[src/rtl/rv32im_mem_arbiter_if.sv]
// Memory-arbiter bus: IFU and LSU request ports plus the single RAM port.
// The arbiter binds the slave modport; requesters/RAM bind master.
interface rv32im_mem_arbiter_if #(
  parameter int AW = 32,
  parameter int DW = 32
);
  logic          ifu_req_i;
  logic [AW-1:0] ifu_addr_i;
  logic          ifu_ack_o;
  logic [DW-1:0] ifu_rdata_o;
  logic          ifu_err_o;

  logic          lsu_req_i;
  logic [AW-1:0] lsu_addr_i;
  logic [DW-1:0] lsu_wdata_i;
  logic [3:0]    lsu_wmask_i;
  logic          lsu_ack_o;
  logic [DW-1:0] lsu_rdata_o;
  logic          lsu_err_o;

  logic          mem_req_o;
  logic          mem_we_o;
  logic [AW-1:0] mem_addr_o;
  logic [DW-1:0] mem_wdata_o;
  logic [3:0]    mem_wmask_o;
  logic [DW-1:0] mem_rdata_i;
  logic          mem_ready_i;

  modport slave (
    input  ifu_req_i, ifu_addr_i,
    output ifu_ack_o, ifu_rdata_o, ifu_err_o,
    input  lsu_req_i, lsu_addr_i,
    input  lsu_wdata_i, lsu_wmask_i,
    output lsu_ack_o, lsu_rdata_o, lsu_err_o,
    output mem_req_o, mem_we_o, mem_addr_o,
    output mem_wdata_o, mem_wmask_o,
    input  mem_rdata_i, mem_ready_i
  );

  modport master (
    output ifu_req_i, ifu_addr_i,
    input  ifu_ack_o, ifu_rdata_o, ifu_err_o,
    output lsu_req_i, lsu_addr_i,
    output lsu_wdata_i, lsu_wmask_i,
    input  lsu_ack_o, lsu_rdata_o, lsu_err_o,
    input  mem_req_o, mem_we_o, mem_addr_o,
    input  mem_wdata_o, mem_wmask_o,
    output mem_rdata_i, mem_ready_i
  );
endinterface

[src/rtl/rv32im_mem_arbiter.sv]
// IFU/LSU single-port memory arbiter, LSU priority with IFU starvation guard.
// Define MEM_ARB_TIMEOUT_EN to enable the ISSUE-phase timeout with err.
module rv32im_mem_arbiter #(
  parameter int AW          = 32,
  parameter int DW          = 32,
  parameter int STARVE_MAX  = 4,
  parameter int TIMEOUT_CYC = 255
) (
  input logic                 clk_i,
  input logic                 rst_ni,
  rv32im_mem_arbiter_if.slave bus
);
  localparam int SW = $clog2(STARVE_MAX + 1);

  typedef enum logic [1:0] {
    IDLE,
    ISSUE,
    RESP
  } state_e;

  state_e        state_q;
  logic          own_ifu_q;
  logic [SW-1:0] starve_q, starve_d;
  logic          mem_req_q;
  logic [AW-1:0] mem_addr_q;
  logic [DW-1:0] mem_wdata_q;
  logic [3:0]    mem_wmask_q;
  logic          ifu_ack_q, lsu_ack_q;
  logic [DW-1:0] ifu_rdata_q, lsu_rdata_q;
  logic [DW-1:0] rdata_d;
  logic          ifu_win, any_req, done, tmo;

  if (STARVE_MAX < 1 || TIMEOUT_CYC < 1) begin : g_cfg_invalid
  end

  assign any_req = bus.ifu_req_i | bus.lsu_req_i;
  assign ifu_win = bus.ifu_req_i &
                   (~bus.lsu_req_i |
                    (starve_q == SW'(STARVE_MAX)));
  assign done    = bus.mem_ready_i | tmo;
  // Writes and timeouts return zero regardless of the RAM bus
  assign rdata_d = (tmo | (|mem_wmask_q)) ? '0
                                          : bus.mem_rdata_i;

  always_comb begin
    starve_d = starve_q;
    if (state_q == IDLE) begin
      if (!bus.ifu_req_i || ifu_win) begin
        starve_d = '0;
      end else if (bus.lsu_req_i) begin
        starve_d = starve_q + 1'b1;
      end
    end
  end

  always_ff @(posedge clk_i or negedge rst_ni) begin
    if (!rst_ni) begin
      state_q     <= IDLE;
      own_ifu_q   <= 1'b0;
      starve_q    <= '0;
      mem_req_q   <= 1'b0;
      mem_addr_q  <= '0;
      mem_wdata_q <= '0;
      mem_wmask_q <= '0;
      ifu_ack_q   <= 1'b0;
      lsu_ack_q   <= 1'b0;
      ifu_rdata_q <= '0;
      lsu_rdata_q <= '0;
    end else begin
      starve_q <= starve_d;
      unique case (state_q)
        IDLE: begin
          if (any_req) begin
            state_q     <= ISSUE;
            own_ifu_q   <= ifu_win;
            mem_req_q   <= 1'b1;
            mem_addr_q  <= ifu_win ? bus.ifu_addr_i
                                   : bus.lsu_addr_i;
            mem_wdata_q <= ifu_win ? '0 : bus.lsu_wdata_i;
            mem_wmask_q <= ifu_win ? '0 : bus.lsu_wmask_i;
          end
        end
        ISSUE: begin
          if (done) begin
            state_q     <= RESP;
            mem_req_q   <= 1'b0;
            mem_wmask_q <= '0;
            if (own_ifu_q) begin
              ifu_ack_q   <= 1'b1;
              ifu_rdata_q <= rdata_d;
            end else begin
              lsu_ack_q   <= 1'b1;
              lsu_rdata_q <= rdata_d;
            end
          end
        end
        RESP: begin
          state_q     <= IDLE;
          ifu_ack_q   <= 1'b0;
          lsu_ack_q   <= 1'b0;
          ifu_rdata_q <= '0;
          lsu_rdata_q <= '0;
        end
        default: state_q <= IDLE;
      endcase
    end
  end

`ifdef MEM_ARB_TIMEOUT_EN
  localparam int TW = $clog2(TIMEOUT_CYC + 1);

  logic [TW-1:0] tmo_q;
  logic          ifu_err_q, lsu_err_q;

  assign tmo = ~bus.mem_ready_i &
               (tmo_q == TW'(TIMEOUT_CYC - 1));

  always_ff @(posedge clk_i or negedge rst_ni) begin
    if (!rst_ni) begin
      tmo_q     <= '0;
      ifu_err_q <= 1'b0;
      lsu_err_q <= 1'b0;
    end else begin
      tmo_q <= (state_q == ISSUE) ? tmo_q + 1'b1 : '0;
      if (state_q == ISSUE && done) begin
        ifu_err_q <= own_ifu_q & tmo;
        lsu_err_q <= ~own_ifu_q & tmo;
      end else if (state_q == RESP) begin
        ifu_err_q <= 1'b0;
        lsu_err_q <= 1'b0;
      end
    end
  end

  assign bus.ifu_err_o = ifu_err_q;
  assign bus.lsu_err_o = lsu_err_q;
`else
  assign tmo           = 1'b0;
  assign bus.ifu_err_o = 1'b0;
  assign bus.lsu_err_o = 1'b0;
`endif

  assign bus.mem_req_o   = mem_req_q;
  assign bus.mem_we_o    = |mem_wmask_q;
  assign bus.mem_addr_o  = mem_addr_q;
  assign bus.mem_wdata_o = mem_wdata_q;
  assign bus.mem_wmask_o = mem_wmask_q;
  assign bus.ifu_ack_o   = ifu_ack_q;
  assign bus.ifu_rdata_o = ifu_rdata_q;
  assign bus.lsu_ack_o   = lsu_ack_q;
  assign bus.lsu_rdata_o = lsu_rdata_q;
endmodule

[src/flat_wrapper.sv]
// flat-port wrapper written by rule: the top's interface ports become plain ports
module rv32im_mem_arbiter_flat 
#(
  parameter int AW          = 32,
  parameter int DW          = 32,
  parameter int STARVE_MAX  = 4,
  parameter int TIMEOUT_CYC = 255
)
  (clk_i, rst_ni, bus_ifu_req_i, bus_ifu_addr_i, bus_ifu_ack_o, bus_ifu_rdata_o, bus_ifu_err_o, bus_lsu_req_i, bus_lsu_addr_i, bus_lsu_wdata_i, bus_lsu_wmask_i, bus_lsu_ack_o, bus_lsu_rdata_o, bus_lsu_err_o, bus_mem_req_o, bus_mem_we_o, bus_mem_addr_o, bus_mem_wdata_o, bus_mem_wmask_o, bus_mem_rdata_i, bus_mem_ready_i);
  rv32im_mem_arbiter_if #(.AW(AW), .DW(DW)) bus_i ();
  input logic clk_i;
  input logic rst_ni;
  input wire logic [$bits(bus_i.ifu_req_i)-1:0] bus_ifu_req_i;
  input wire logic [$bits(bus_i.ifu_addr_i)-1:0] bus_ifu_addr_i;
  output wire logic [$bits(bus_i.ifu_ack_o)-1:0] bus_ifu_ack_o;
  output wire logic [$bits(bus_i.ifu_rdata_o)-1:0] bus_ifu_rdata_o;
  output wire logic [$bits(bus_i.ifu_err_o)-1:0] bus_ifu_err_o;
  input wire logic [$bits(bus_i.lsu_req_i)-1:0] bus_lsu_req_i;
  input wire logic [$bits(bus_i.lsu_addr_i)-1:0] bus_lsu_addr_i;
  input wire logic [$bits(bus_i.lsu_wdata_i)-1:0] bus_lsu_wdata_i;
  input wire logic [$bits(bus_i.lsu_wmask_i)-1:0] bus_lsu_wmask_i;
  output wire logic [$bits(bus_i.lsu_ack_o)-1:0] bus_lsu_ack_o;
  output wire logic [$bits(bus_i.lsu_rdata_o)-1:0] bus_lsu_rdata_o;
  output wire logic [$bits(bus_i.lsu_err_o)-1:0] bus_lsu_err_o;
  output wire logic [$bits(bus_i.mem_req_o)-1:0] bus_mem_req_o;
  output wire logic [$bits(bus_i.mem_we_o)-1:0] bus_mem_we_o;
  output wire logic [$bits(bus_i.mem_addr_o)-1:0] bus_mem_addr_o;
  output wire logic [$bits(bus_i.mem_wdata_o)-1:0] bus_mem_wdata_o;
  output wire logic [$bits(bus_i.mem_wmask_o)-1:0] bus_mem_wmask_o;
  input wire logic [$bits(bus_i.mem_rdata_i)-1:0] bus_mem_rdata_i;
  input wire logic [$bits(bus_i.mem_ready_i)-1:0] bus_mem_ready_i;
  assign bus_i.ifu_req_i = bus_ifu_req_i;
  assign bus_i.ifu_addr_i = bus_ifu_addr_i;
  assign bus_ifu_ack_o = bus_i.ifu_ack_o;
  assign bus_ifu_rdata_o = bus_i.ifu_rdata_o;
  assign bus_ifu_err_o = bus_i.ifu_err_o;
  assign bus_i.lsu_req_i = bus_lsu_req_i;
  assign bus_i.lsu_addr_i = bus_lsu_addr_i;
  assign bus_i.lsu_wdata_i = bus_lsu_wdata_i;
  assign bus_i.lsu_wmask_i = bus_lsu_wmask_i;
  assign bus_lsu_ack_o = bus_i.lsu_ack_o;
  assign bus_lsu_rdata_o = bus_i.lsu_rdata_o;
  assign bus_lsu_err_o = bus_i.lsu_err_o;
  assign bus_mem_req_o = bus_i.mem_req_o;
  assign bus_mem_we_o = bus_i.mem_we_o;
  assign bus_mem_addr_o = bus_i.mem_addr_o;
  assign bus_mem_wdata_o = bus_i.mem_wdata_o;
  assign bus_mem_wmask_o = bus_i.mem_wmask_o;
  assign bus_i.mem_rdata_i = bus_mem_rdata_i;
  assign bus_i.mem_ready_i = bus_mem_ready_i;
  rv32im_mem_arbiter #(.AW(AW), .DW(DW), .STARVE_MAX(STARVE_MAX), .TIMEOUT_CYC(TIMEOUT_CYC)) u_core (.clk_i(clk_i), .rst_ni(rst_ni), .bus(bus_i));
endmodule
[config.mk]
export PLATFORM = ihp-sg13g2
export DESIGN_NAME = rv32im_mem_arbiter_flat
export DESIGN_NICKNAME = d
export VERILOG_FILES = /design/src/rtl/rv32im_mem_arbiter_if.sv /design/src/rtl/rv32im_mem_arbiter.sv /design/src/flat_wrapper.sv
export SDC_FILE = /design/constraint.sdc
export NUM_CORES = 1
export LEC_CHECK = 0
export ABC_AREA = 1
export CAP_MARGIN = 10
export CORE_UTILIZATION = 44
export DETAILED_ROUTE_END_ITERATION = 6
export DONT_BUFFER_PORTS = 1
export GPL_TIMING_DRIVEN = 0
export PLACE_DENSITY = 0.57
export SETUP_SLACK_MARGIN = 0.2
export SYNTH_ARGS = -nofsm -noshare
export SYNTH_HDL_FRONTEND = slang
export SYNTH_SLANG_ARGS = --single-unit
[constraint.sdc]
create_clock -name clk_i -period 2.4 [get_ports clk_i]
set_input_delay 0 -clock clk_i [delete_from_list [all_inputs] [get_ports clk_i]]
set_output_delay 0 -clock clk_i [all_outputs]
set_load 0.1 [all_outputs]
After elaboration in Yosys (flattened, before gate mapping):

Cells that the tools add are included.

* flip-flop bits (word level): 141
* bits in latches: 0
* RAM bits: 0
* ROM bits: 0
* input port bits: 137
* output and inout port bits: 138
* logic and storage cells: 63
* memories kept: 0

* $add $sub $neg: 1
* $mul: 0
* divide/modulo/power cells: 0
* $lt $le $gt $ge: 0
* equal/unequal tests: 7
* shift-type cells: 0
* muxes and demuxes: 27
* bitwise gates (word level): 4
* reduce and logical (&&, ||, !) cells: 13

Operators with widths (count)
* $mux W32: 7
* $pmux W32 S2: 2
* $mux W4: 3
* $reduce_and A3 Y1: 3
* $pmux W4 S2: 1
* $mux W1: 6
* $mux W3: 2
* $pmux W1 S2: 3
* $reduce_and A2 Y1: 3
* $reduce_bool A2 Y1: 3
* $mux W2: 2
* $ne A2 B1 Y1 const B: 2
* $ne A2 B2 Y1 const B: 2
* $pmux W2 S2: 1
* $reduce_or A4 Y1: 1
* $add A3 B1 Y3 const B: 1
* $eq A3 B3 Y1 const B: 1
* $eq A2 B1 Y1 const B: 1
* $eq A2 B2 Y1 const B: 1
* $logic_not A2 Y1: 1
* $or A1 B1 Y1: 2
* $and A1 B1 Y1: 1
* $logic_not A1 Y1: 1
* $logic_or A1 B1 Y1: 1
* $not A1 Y1: 1

Depth between registers and ports, before layout:

Gate-level depths: netlist of run 1.

* depth in word-level cells: 6
* gate-level depth with buffers: 10
* depth with buffers taken out: 7

Least setup slack after synthesis of run 1:

Ideal clock, no wire load.

* path type: flip-flop to flip-flop
* start point: register u_core.mem_wmask_q[3] (netlist: u_core.bus.mem_wmask_o[3])
* end point: register u_core.ifu_rdata_q[20] (netlist: u_core.bus.ifu_rdata_o[20])
* data arrival time: 1.112 ns
* required time: 2.273 ns
* slack: 1.161 ns
* stages on the path, launching flop included: 7
* period minus slack after synthesis: 1.239 ns
* cell sequence: dfrbpq_1 nor2_1 nand2_2 buf_2 nor3_1 nand2_1 o21ai_1

* cells in the longest elaborated chain, start to end: 5

RTL lines
* from (decl): line rv32im_mem_arbiter.sv:27 `logic [3:0] mem_wmask_q;`
* from (signal assigned): line rv32im_mem_arbiter.sv:80 `mem_wmask_q <= ifu_win ? '0 : bus.lsu_wmask_i;`
* $reduce_or A4 Y1
* named net bus_mem_we_o: line flat_wrapper.sv:26 `output wire logic [$bits(bus_i.mem_we_o)-1:0] bus_mem_we_o;`
* $mux W32: line rv32im_mem_arbiter.sv:42 `assign rdata_d = (tmo | (|mem_wmask_q)) ? '0`
* $mux W32: line rv32im_mem_arbiter.sv:88 `if (own_ifu_q) begin`
* $mux W32: line rv32im_mem_arbiter.sv:84 `if (done) begin`
* $pmux W32 S2: line rv32im_mem_arbiter.sv:71 `unique case (state_q)`
* to (signal assigned): line rv32im_mem_arbiter.sv:90 `ifu_rdata_q <= rdata_d;`
* to (decl): line rv32im_mem_arbiter.sv:29 `logic [DW-1:0] ifu_rdata_q, lsu_rdata_q;`

The timed path passes the listed nets, and every way through them passes these cells. The select of a mux whose other input is x is not followed.
A chain may end at the register's enable or synchronous reset.

Worst setup path after layout of run 1:

* start point: register u_core.mem_wmask_q[0] (netlist: u_core.bus.mem_wmask_o[0])
* end point: register u_core.ifu_rdata_q[21] (netlist: u_core.bus.ifu_rdata_o[21])

Same word-level chain as after synthesis.

==> results of run 1 <==
logic make-up after synthesis:
logic type / share of synthesized area (%)
buf+inv: 14.10
compound gates: 5.498
xor+xnor: 0.2352
flops: 55.97
other cells: 0.05881
simple gates: 24.14
worst paths after layout:
check / from / to / cells past startpoint
setup / recovery: u_core.bus.mem_wmask_o[0] / u_core.bus.ifu_rdata_o[21] / 7
hold / removal: bus_ifu_req_i / u_core.starve_q[1] / 4
setup reg to reg: u_core.bus.mem_wmask_o[0] / u_core.bus.ifu_rdata_o[21] / 7
hold reg to reg: u_core.own_ifu_q / u_core.own_ifu_q / 2
max in group asynchronous: rst_ni / u_core.bus.lsu_rdata_o[12] / 2
min in group asynchronous: rst_ni / u_core.bus.mem_addr_o[10] / 1
metal layers:
| metal | GRT usage, % | vias up | wire [um] |
|---|---|---|---|
| Metal1 | - | 3071 | - |
| Metal2 | 25.70 | 2798 | 16560 |
| Metal4 | 0.5394 | 2 | 1245 |
| Metal3 | 15.23 | 182 | 13600 |
| Metal5 | 0 | - | 6 |
critical path: stages (launching register included):
cell      delay [ps]
dfrbpq_1         420
nor2_1           140
nand2_2          180
buf_2            140
buf_1            380
nor3_1           240
nand2_1           90
o21ai_1           50
stage by stage:
stage                     instances  setup slack, ps  power (uW)  hold WS (ps)  util, %
final                          1064            629.9       13870         27.47    60.69
after global routing           1064            472.1       14370         41.46    60.69
after CTS                      1061            614.3       13880        -241.6    60.44
after detailed placement        865            629.7       10750         87.87    46.58
after global placement          824            938.5       10560         86.70    45.48
after floorplan                 824             1161        9932         80.91        -
placed cells by master (no fill, tap or decap), types with 2 or more instances in the layout:
master and count:
buf_8 47, nor3_1 33, buf_16 20, nand2_2 2
tielo 2, nor2b_1 2, o21ai_1 71, nor2_2 3
inv_4 3, nand2_1 266, buf_2 21, buf_4 5
nor2_1 10, dlygate4sd3_1 135, a21o_1 2, inv_1 182
dfrbpq_1 141, nand3_1 65, buf_1 50
sequential cells by signal, indices dropped and copies added, names as in the netlist:
register	count
u_core.bus.ifu_ack_o	1
u_core.bus.ifu_rdata_o	32
u_core.bus.lsu_ack_o	1
u_core.bus.lsu_rdata_o	32
u_core.bus.mem_addr_o	32
u_core.bus.mem_req_o	1
u_core.bus.mem_wdata_o	32
u_core.bus.mem_wmask_o	4
u_core.own_ifu_q	1
u_core.starve_q	3
u_core.state_q	2
power breakdown:
group / internal (uW) / total, uW / switching [uW]
Combinational: 1070 / 2270 / 1200
Sequential: 4700 / 8750 / 4050
Clock: 1990 / 2850 / 858
timing repair:
item / in CTS / in global routing
endpoints found under the setup margin: 0 / 0
hold buffers: 134 / 2
hold endpoints to repair: 280 / 137
area by class of cell:
type                       count  area, sq um
fill                        1358        10670
clock buffer                  49         1504
sequential                   141         6907
multi-input combinational    458         3687
inverter                     172        952.6
clock inverter                13        70.76
timing repair buffer         178         2555
tie                            2        14.52
buffer                        51        787.5
==> flow_summary.ini, run 1 <==
[yosys]
yosysTopAreaCell = dfrbpq_1
synth_cells = 823
ys_dominant_reg_cell = dfrbpq_1
synth.top_cells.by_count = nand2_1 (266), inv_1 (169), dfrbpq_1 (141), o21ai_1 (71), nand3_1 (65)
syn_avg_cell_area_sq_um = 15.00
ys_seq_elements = 141
ys_top_cells_by_area = dfrbpq_1 (56%), nand2_1 (16%), inv_1 (7.5%)
yosysWarnings = 1
ys_types = 22
yosysSeqAreaShare_pct = 55.97
synth_most_common_cell = nand2_1
netlist_area_sq_um = 12340
synth_top_cell_area_share_pct = 55.97

[detailed_routing]
first_iter_violations = 291
wl_per_cell_um = 29.52
route.antenna.remaining_nets = 0
vias_per_cell = 5.689
vias = 6053
drc_errors = 0
drt-pass1-iter-count = 4
routed_wl_mm = 31.41

[global_route]
grt_overflow = 0
grt_pass1_wl_mm = 46.99
grt_start_max_net_pins = 142
grt_pass1_vias = 6240
grt_antenna_before_repair = 0
track_usage_pct = 10.06

[cells_and_area]
final_area_sq_um = 16480
drive_above_1_share_pct = 9.586
num_antenna_cells = 0
fin_nets = 1190
syn_to_final_growth_pct = 33.52

[floorplanning]
io_pins = 275
die_h_um = 202.5
core-area_sq_um = 27150
die-area_sq_um = 41000
die_w_um = 202.5
std_cell_rows = 43
taps = 0
initial_core_util_pct = 45.46

[worst_setup_path]
crit_arrival_ps = 2000
crit_fanout = 8
reg2reg_slack_ps = 630
critical_path_class = reg2reg
critPathLaunchType = flip-flop
worstPathRequired_ps = 2630
end_kind = flip-flop

[timing]
tightest_slew_ps = 583.9
max_slew_margin_pct = 76.71
period_share_pct = 73.75
hold_viol_final = 0
rsz0062_at_grt = false
fmax_mhz = 564.9
fin_skew_ps = 6.913
drv_fanout = 2
final_max_slew_viol_count = 0
fin_tns_setup_ps = 0
min_period_ps = 1770
setup_viol = 0

[clock_network]
cts_buffers = 49
tritoncts = done
clock_latency_ps = 370
clkTransAtPathRegs_ps = 30
ctsHtreeMaxLevel = 5
clockBufferDepth = 3
cts_sinks = 141
post_cts_resize_count = 0
cts_root_buf = buf_8
cts_setup_buffers = 0

[place]
io_buffers = 0
gp_congestion = 0.6318
placed_cell_area_sq_um = 12650
dp_hpwl_mm = 22.59

[power]
p_per_area_nw_per_um2 = 841.5
max-vdd-ir-drop_mv = 15.67
p_leak_uw = 0.8122

[job]
cap_violations = 0

[status]
outcome = complete, but fails checks
violations = fanout limit

[worst_hold_path]
hold_path.class = in2reg
Power figures use the tool's default switching activity.
==> run 2, diff against run 1 <==
--- a/config.mk
+++ b/config.mk
@@ -5,13 +5,13 @@
 export SDC_FILE = /design/constraint.sdc
 export NUM_CORES = 1
 export LEC_CHECK = 0
-export ABC_AREA = 1
+export ABC_AREA = 0
 export CAP_MARGIN = 10
 export CORE_UTILIZATION = 44
 export DETAILED_ROUTE_END_ITERATION = 6
 export DONT_BUFFER_PORTS = 1
 export GPL_TIMING_DRIVEN = 0
-export PLACE_DENSITY = 0.57
+export PLACE_DENSITY = 0.6
 export SETUP_SLACK_MARGIN = 0.2
 export SYNTH_ARGS = -nofsm -noshare
 export SYNTH_HDL_FRONTEND = slang
==> constraint.sdc (replaced) <==
create_clock -name clk_i -period 1.6 [get_ports clk_i]
set_input_delay 0 -clock clk_i [delete_from_list [all_inputs] [get_ports clk_i]]
set_output_delay 0 -clock clk_i [all_outputs]
set_load 0.1 [all_outputs]
==> run 2 against run 1 <==
Net effect:
- the flow finishes with violations (hold timing, fanout limit)
- area after synthesis down 10%
- non-clock buffer count rose by 3
- global-route usage is 0.79 points higher
- critical endpoint is now u_core.bus.ifu_rdata_o[12]
- largest cell class unchanged
- highest routed layer unchanged
==> flow_summary.ini, run 2 <==
[status]
outcome = complete, but fails checks
violations = hold timing, fanout limit

[clock_network]
clock_latency_ps = 370
cts_sinks = 141
ctsHtreeMaxLevel = 5
tritoncts = done
cts_buffers = 49
cts_root_buf = buf_8
hold_buffers = 136
clockBufferDepth = 3
clkTransAtPathRegs_ps = 30

[job]
cap_violations = 0

[yosys]
yosysWarnings = 1
synth_xor_area_share_pct = 0
syn_avg_cell_area_sq_um = 16.76
synth_compound_area_share_pct = 14.96
synth_most_common_cell = dfrbpq_1
yosysTopAreaCell = dfrbpq_1
synth_cells = 661
ys_types = 21
synth_top_cell_area_share_pct = 62.38
yosysSeqAreaShare_pct = 62.38
synth_comb_area_leader = compound AO/OA/AOI/OAI gates
netlist_area_sq_um = 11080
ys_seq_elements = 141
ys_dominant_reg_cell = dfrbpq_1
synth.top_cells.by_count = dfrbpq_1 (141), inv_1 (131), o21ai_1 (105), nand2_1 (104), nand3_1 (41)
synth-simple-area-share_pct = 12.17
ys_top_cells_by_area = dfrbpq_1 (62%), o21ai_1 (8.6%), nand2_1 (6.8%)
muxShareOfSynthArea_pct = 0

[timing]
fin_skew_ps = 7.426
hold_viol_final = 141
setup_viol = 0
period_share_pct = 88.40
rsz0062_at_grt = true
max_slew_margin_pct = 80.56
tightest_slew_ps = 487.5
final_max_slew_viol_count = 0
whs_ps = -262.3
min_period_ps = 1414
fmax_mhz = 707.0
drv_fanout = 1

[power]
max-vdd-ir-drop_mv = 19.57
p_sw_share_pct = 42.20
pwr-share-seq_pct = 62.8
intPower_uw = 10970
p_per_area_nw_per_um2 = 1202
p_leak_uw = 0.7070
p_clk_share_pct = 22.4
combPwrFrac_pct = 14.7
p_sw_uw = 8007

[global_route]
grt_antenna_before_repair = 0
grt_start_max_net_pins = 142
track_usage_pct = 10.85
grt_pass1_wl_mm = 45.08
grt_pass1_vias = 5701
grt_overflow = 0

[floorplanning]
initial_core_util_pct = 45.25
core-area_sq_um = 24470
io_pins = 275
die_h_um = 193.7
std_cell_rows = 41
die_w_um = 193.7
taps = 0
die-area_sq_um = 37500

[detailed_routing]
wl_metal2_mm = 16.14
wl_per_cell_um = 34.24
vias_per_cell = 6.160
vias = 5593
route.antenna.remaining_nets = 0
drt-pass1-iter-count = 4
first_iter_violations = 305
drc_errors = 0
wl_metal4_mm = 1.280
wl_metal3_mm = 13.66
routed_wl_mm = 31.09

[cells_and_area]
multiInputGateArea_sq_um = 3115
ff_latch_area_sq_um = 6915
fillers = 1101
num_antenna_cells = 0
final_area_sq_um = 15780
final_cell_mix = inv_1 (144), dfrbpq_1 (137), dlygate4sd3_1 (136)
syn_to_final_growth_pct = 42.51
drive_above_1_share_pct = 14.54
final_common_cell = inv_1
fin_nets = 1034

[worst_setup_path]
slowest_delay_ps = 310
crit_chain = or4_1 > buf_8 > nor4_2 > buf_8 > buf_16 > buf_16 > nand2_1 > o21ai_1
critical_path_class = reg2reg
path_delay_family = simple AND/OR/NAND/NOR gates
worstPathRequired_ps = 1830
cpMaxStageDelayCell = dfrbpq_2
critPathLaunchType = flip-flop
path_buf_inv = 4
crit_arrival_ps = 1640
crit_fanout = 8
end_kind = flip-flop

[place]
io_buffers = 0
dp_hpwl_mm = 20.82
gp_congestion = 0.6205
placed_cell_area_sq_um = 11370

[worst_hold_path]
hold_path.class = in2async
## run 2: repair_timing
item                                    4_1_cts  5_1_grt
setup buffers                                 2        9
hold endpoints to repair                    279      141
pin swaps                                     3        5
resized for setup                            28       56
cloned                                        0        0
endpoints found under the setup margin       55       93
## run 2: layer usage
metal	part of all wire [%]	vias to the layer above	global-route usage [%]
Metal3	44	211	16.61
Metal2	52	2658	27.42
Metal1	-	2722	-
Metal5	0.013	-	0
Metal4	4.1	2	0.4980
## run 2: final timing paths
path | start | endpoint | slack [ps] | cells after the start
min reg2reg | u_core.starve_q[1] | u_core.starve_q[1] | 340 | 2
min in group clk_i | bus_ifu_req_i | u_core.bus.mem_wdata_o[20] | 10 | 5
min | rst_ni | u_core.bus.mem_wdata_o[5] | -260 | 0
max reg2reg | u_core.bus.mem_wmask_o[0] | u_core.bus.ifu_rdata_o[12] | 190 | 8
max | u_core.bus.mem_wmask_o[0] | u_core.bus.ifu_rdata_o[12] | 190 | 8
max in group asynchronous | rst_ni | u_core.bus.lsu_rdata_o[18] | 1740 | 0
## run 2: power by group through the flow
stage | clock, uW | sequential (uW) | combinational [uW]
2_1_floorplan | 0 | 11600 | 1620
3_3_place_gp | 0 | 12000 | 1950
3_5_place_dp | 0 | 12000 | 2220
4_1_cts | 4280 | 11900 | 2530
5_1_grt | 4460 | 12000 | 3080
6_report | 4260 | 11900 | 2800
## run 2: metrics by stage
step	worst slack (ps)	cells	utilization, %	total power, uW	TNS, ps
after floorplan	238.6	662	-	13210	0
after global placement	94.39	662	45.34	13920	0
after detailed placement	-139.0	699	46.44	14170	-3372
after CTS	201.7	899	62.67	18760	0
after global routing	141.0	908	64.49	19590	0
final	185.6	908	64.49	18970	0
## run 2: cell families (layout without fill, tap and decap cells)
group / Yosys count / in the layout
other: 1 / 2
DFF: 141 / 141
and+or+nand+nor: 165 / 165
AOI/OAI and AO/OA: 175 / 175
buffers and inverters: 179 / 425
## run 2: area by class of cell
cell class              count  area share, %
flip-flops and latches    141          43.81
multi-input cells         340          19.74
repair buffers            184          18.24
clock buffers              49          9.530
inverters                 131          4.518
plain buffers              48          3.621
clock inverters            13         0.4483
tie cells                   2        0.09196
==> run 3, diff against run 2 <==
--- a/config.mk
+++ b/config.mk
@@ -12,6 +12,7 @@
 export DONT_BUFFER_PORTS = 1
 export GPL_TIMING_DRIVEN = 0
 export PLACE_DENSITY = 0.6
+export RECOVER_POWER = 100
 export SETUP_SLACK_MARGIN = 0.2
 export SYNTH_ARGS = -nofsm -noshare
 export SYNTH_HDL_FRONTEND = slang
==> run 3 against run 2 <==
Net effect:
- the flow still finishes with violations (hold timing, fanout limit)
- sequential cell count unchanged
- combinational power down 1%
- register-to-register slack worse by 90 ps
- clock skew about the same
- design area down 0.63%
- first-iteration DRC count up 5.2%
- clock power about the same
- setup slack worse by 93 ps
- sequential share of layout area up 0.28 points
- total power down 0.18%
- via count unchanged
- critical endpoint unchanged
==> flow_summary.ini, run 3 (synthesis gave the netlist of run 2 again) <==
[clock_network]
ctsHtreeMaxLevel = 5
clock_latency_ps = 370
hold_buffers = 136
clockBufferDepth = 3
cts_sinks = 141
clkTransAtPathRegs_ps = 30
tritoncts = done
cts_buffers = 49
cts_root_buf = buf_8

[worst_setup_path]
slowest_delay_ps = 310
crit_arrival_ps = 1740
end_kind = flip-flop
critical_path_class = reg2reg
cpMaxStageDelayCell = dfrbpq_2
crit_fanout = 8
crit_top_cell = buf_8
crit_chain = or4_1 > buf_8 > nor4_2 > buf_8 > buf_1 > buf_16 > nand2_1 > o21ai_1
critPathLaunchType = flip-flop
worstPathRequired_ps = 1830

[timing]
setup_viol = 0
rsz0062_at_grt = true
period_share_pct = 94.18
fmax_mhz = 663.6
whs_ps = -262.8
drv_fanout = 1
setup_slack_ps = 93.12
max_slew_margin_pct = 80.73
hold_viol_final = 141
min_period_ps = 1507
final_max_slew_viol_count = 0
tightest_slew_ps = 483.2
fin_skew_ps = 7.715

[cells_and_area]
final_cell_mix = inv_1 (144), dfrbpq_1 (137), dlygate4sd3_1 (136)
fin_nets = 1034
syn_to_final_growth_pct = 41.61
final_common_cell = inv_1
fin_cells = 908
drive_above_1_share_pct = 12.11
final_area_sq_um = 15680
fillers = 1117
num_antenna_cells = 0

[global_route]
grt_overflow = 0
grt_start_max_net_pins = 142
grt_antenna_before_repair = 0
track_usage_pct = 10.85
grt_pass1_wl_mm = 45.08
grt_pass1_vias = 5701

[floorplanning]
die-area_sq_um = 37500
die_h_um = 193.7
std_cell_rows = 41
die_w_um = 193.7
core-area_sq_um = 24470
initial_core_util_pct = 45.25
io_pins = 275
taps = 0

[place]
place_ws_ps = -139.0
placed_cell_area_sq_um = 11370
placed_cells = 699
gp_congestion = 0.6205
dp_hpwl_mm = 20.82
io_buffers = 0

[detailed_routing]
drt-pass1-iter-count = 4
routed_wl_mm = 31.08
first_iter_violations = 321
route.antenna.remaining_nets = 0
vias = 5593
wl_per_cell_um = 34.23
vias_per_cell = 6.160
drc_errors = 0

[job]
cap_violations = 0

[status]
outcome = complete, but fails checks
violations = hold timing, fanout limit

[power]
pwr-share-seq_pct = 62.9
p_leak_uw = 0.7094
power_uw = 18940
p_per_area_nw_per_um2 = 1207
max-vdd-ir-drop_mv = 19.38
p_clk_share_pct = 22.5
p_sw_uw = 8000
combPwrFrac_pct = 14.6
p_sw_share_pct = 42.24
intPower_uw = 10940

[worst_hold_path]
hold_path.class = in2async
[run 3: changes by cell type in the layout (fill, tap and decap cells not counted)]
cell     change
buf_1       +13
buf_16       -1
buf_2       -12
nand2_1      +8
nand2_2      -8
nor4_1       +1
nor4_2       -1
[run 3: path summary, 6_finish.rpt]
check | start | endpoint | slack, ps | cells after the start
min in group clk_i | bus_lsu_req_i | u_core.bus.mem_addr_o[31] | 40 | 5
max reg2reg | u_core.bus.mem_wmask_o[0] | u_core.bus.ifu_rdata_o[12] | 90 | 8
min | rst_ni | u_core.bus.mem_wdata_o[5] | -260 | 0
max in group asynchronous | rst_ni | u_core.bus.lsu_rdata_o[18] | 1740 | 0
max | u_core.bus.mem_wmask_o[0] | u_core.bus.ifu_rdata_o[12] | 90 | 8
min reg2reg | u_core.starve_q[1] | u_core.starve_q[1] | 340 | 2
[run 3: layer usage]
metal	routed length [um]	up-vias	global-route usage, %
Metal1	-	2723	-
Metal2	16060	2679	27.42
Metal3	13620	189	16.61
Metal4	1380	2	0.4980
Metal5	15	-	0
[run 3: area by class of cell]
| type | instances | area (sq um) | area share [%] |
|---|---|---|---|
| inverter | 131 | 713.1 | 4.546 |
| multi-input combinational | 340 | 3075 | 19.61 |
| tie | 2 | 14.52 | 0.09255 |
| timing repair buffer | 184 | 2869 | 18.29 |
| sequential | 141 | 6915 | 44.09 |
| buffer | 48 | 522.5 | 3.332 |
| clock inverter | 13 | 70.76 | 0.4512 |
| clock buffer | 49 | 1504 | 9.590 |
[run 3: power groups by stage]
stage               clock, uW  combinational (uW)  sequential, uW
floorplan                   0                1620           11600
global placement            0                1950           12000
detailed placement          0                2220           12000
CTS                      4280                2530           11900
global route             4460                3040           12000
finish                   4260                2760           11900
[run 3: per-stage QoR]
| step | setup TNS, ps | util, % | hold slack [ps] |
|---|---|---|---|
| 6_report | 0 | 64.08 | -262.8 |
| 5_1_grt | 0 | 64.08 | -271.7 |
| 4_1_cts | 0 | 62.67 | -239.5 |
| 3_5_place_dp | -3372 | 46.44 | 87.21 |
| 3_3_place_gp | 0 | 45.34 | 88.94 |
| 2_1_floorplan | 0 | - | 81.05 |
[run 3: what timing repair did]
action | in CTS | in global routing
endpoints found under the hold margin | 279 | 141
setup buffers | 2 | 9
resized for setup | 28 | 56
setup endpoints to repair | 55 | 93
pin swaps | 3 | 5
[run 3: worst max-delay path, delay by kind of cell (launching register included)]
kind | cells | cell delay, ps
simple gates | 3 | 490
buf+inv | 4 | 500
flops | 1 | 310
compound gates | 1 | 60
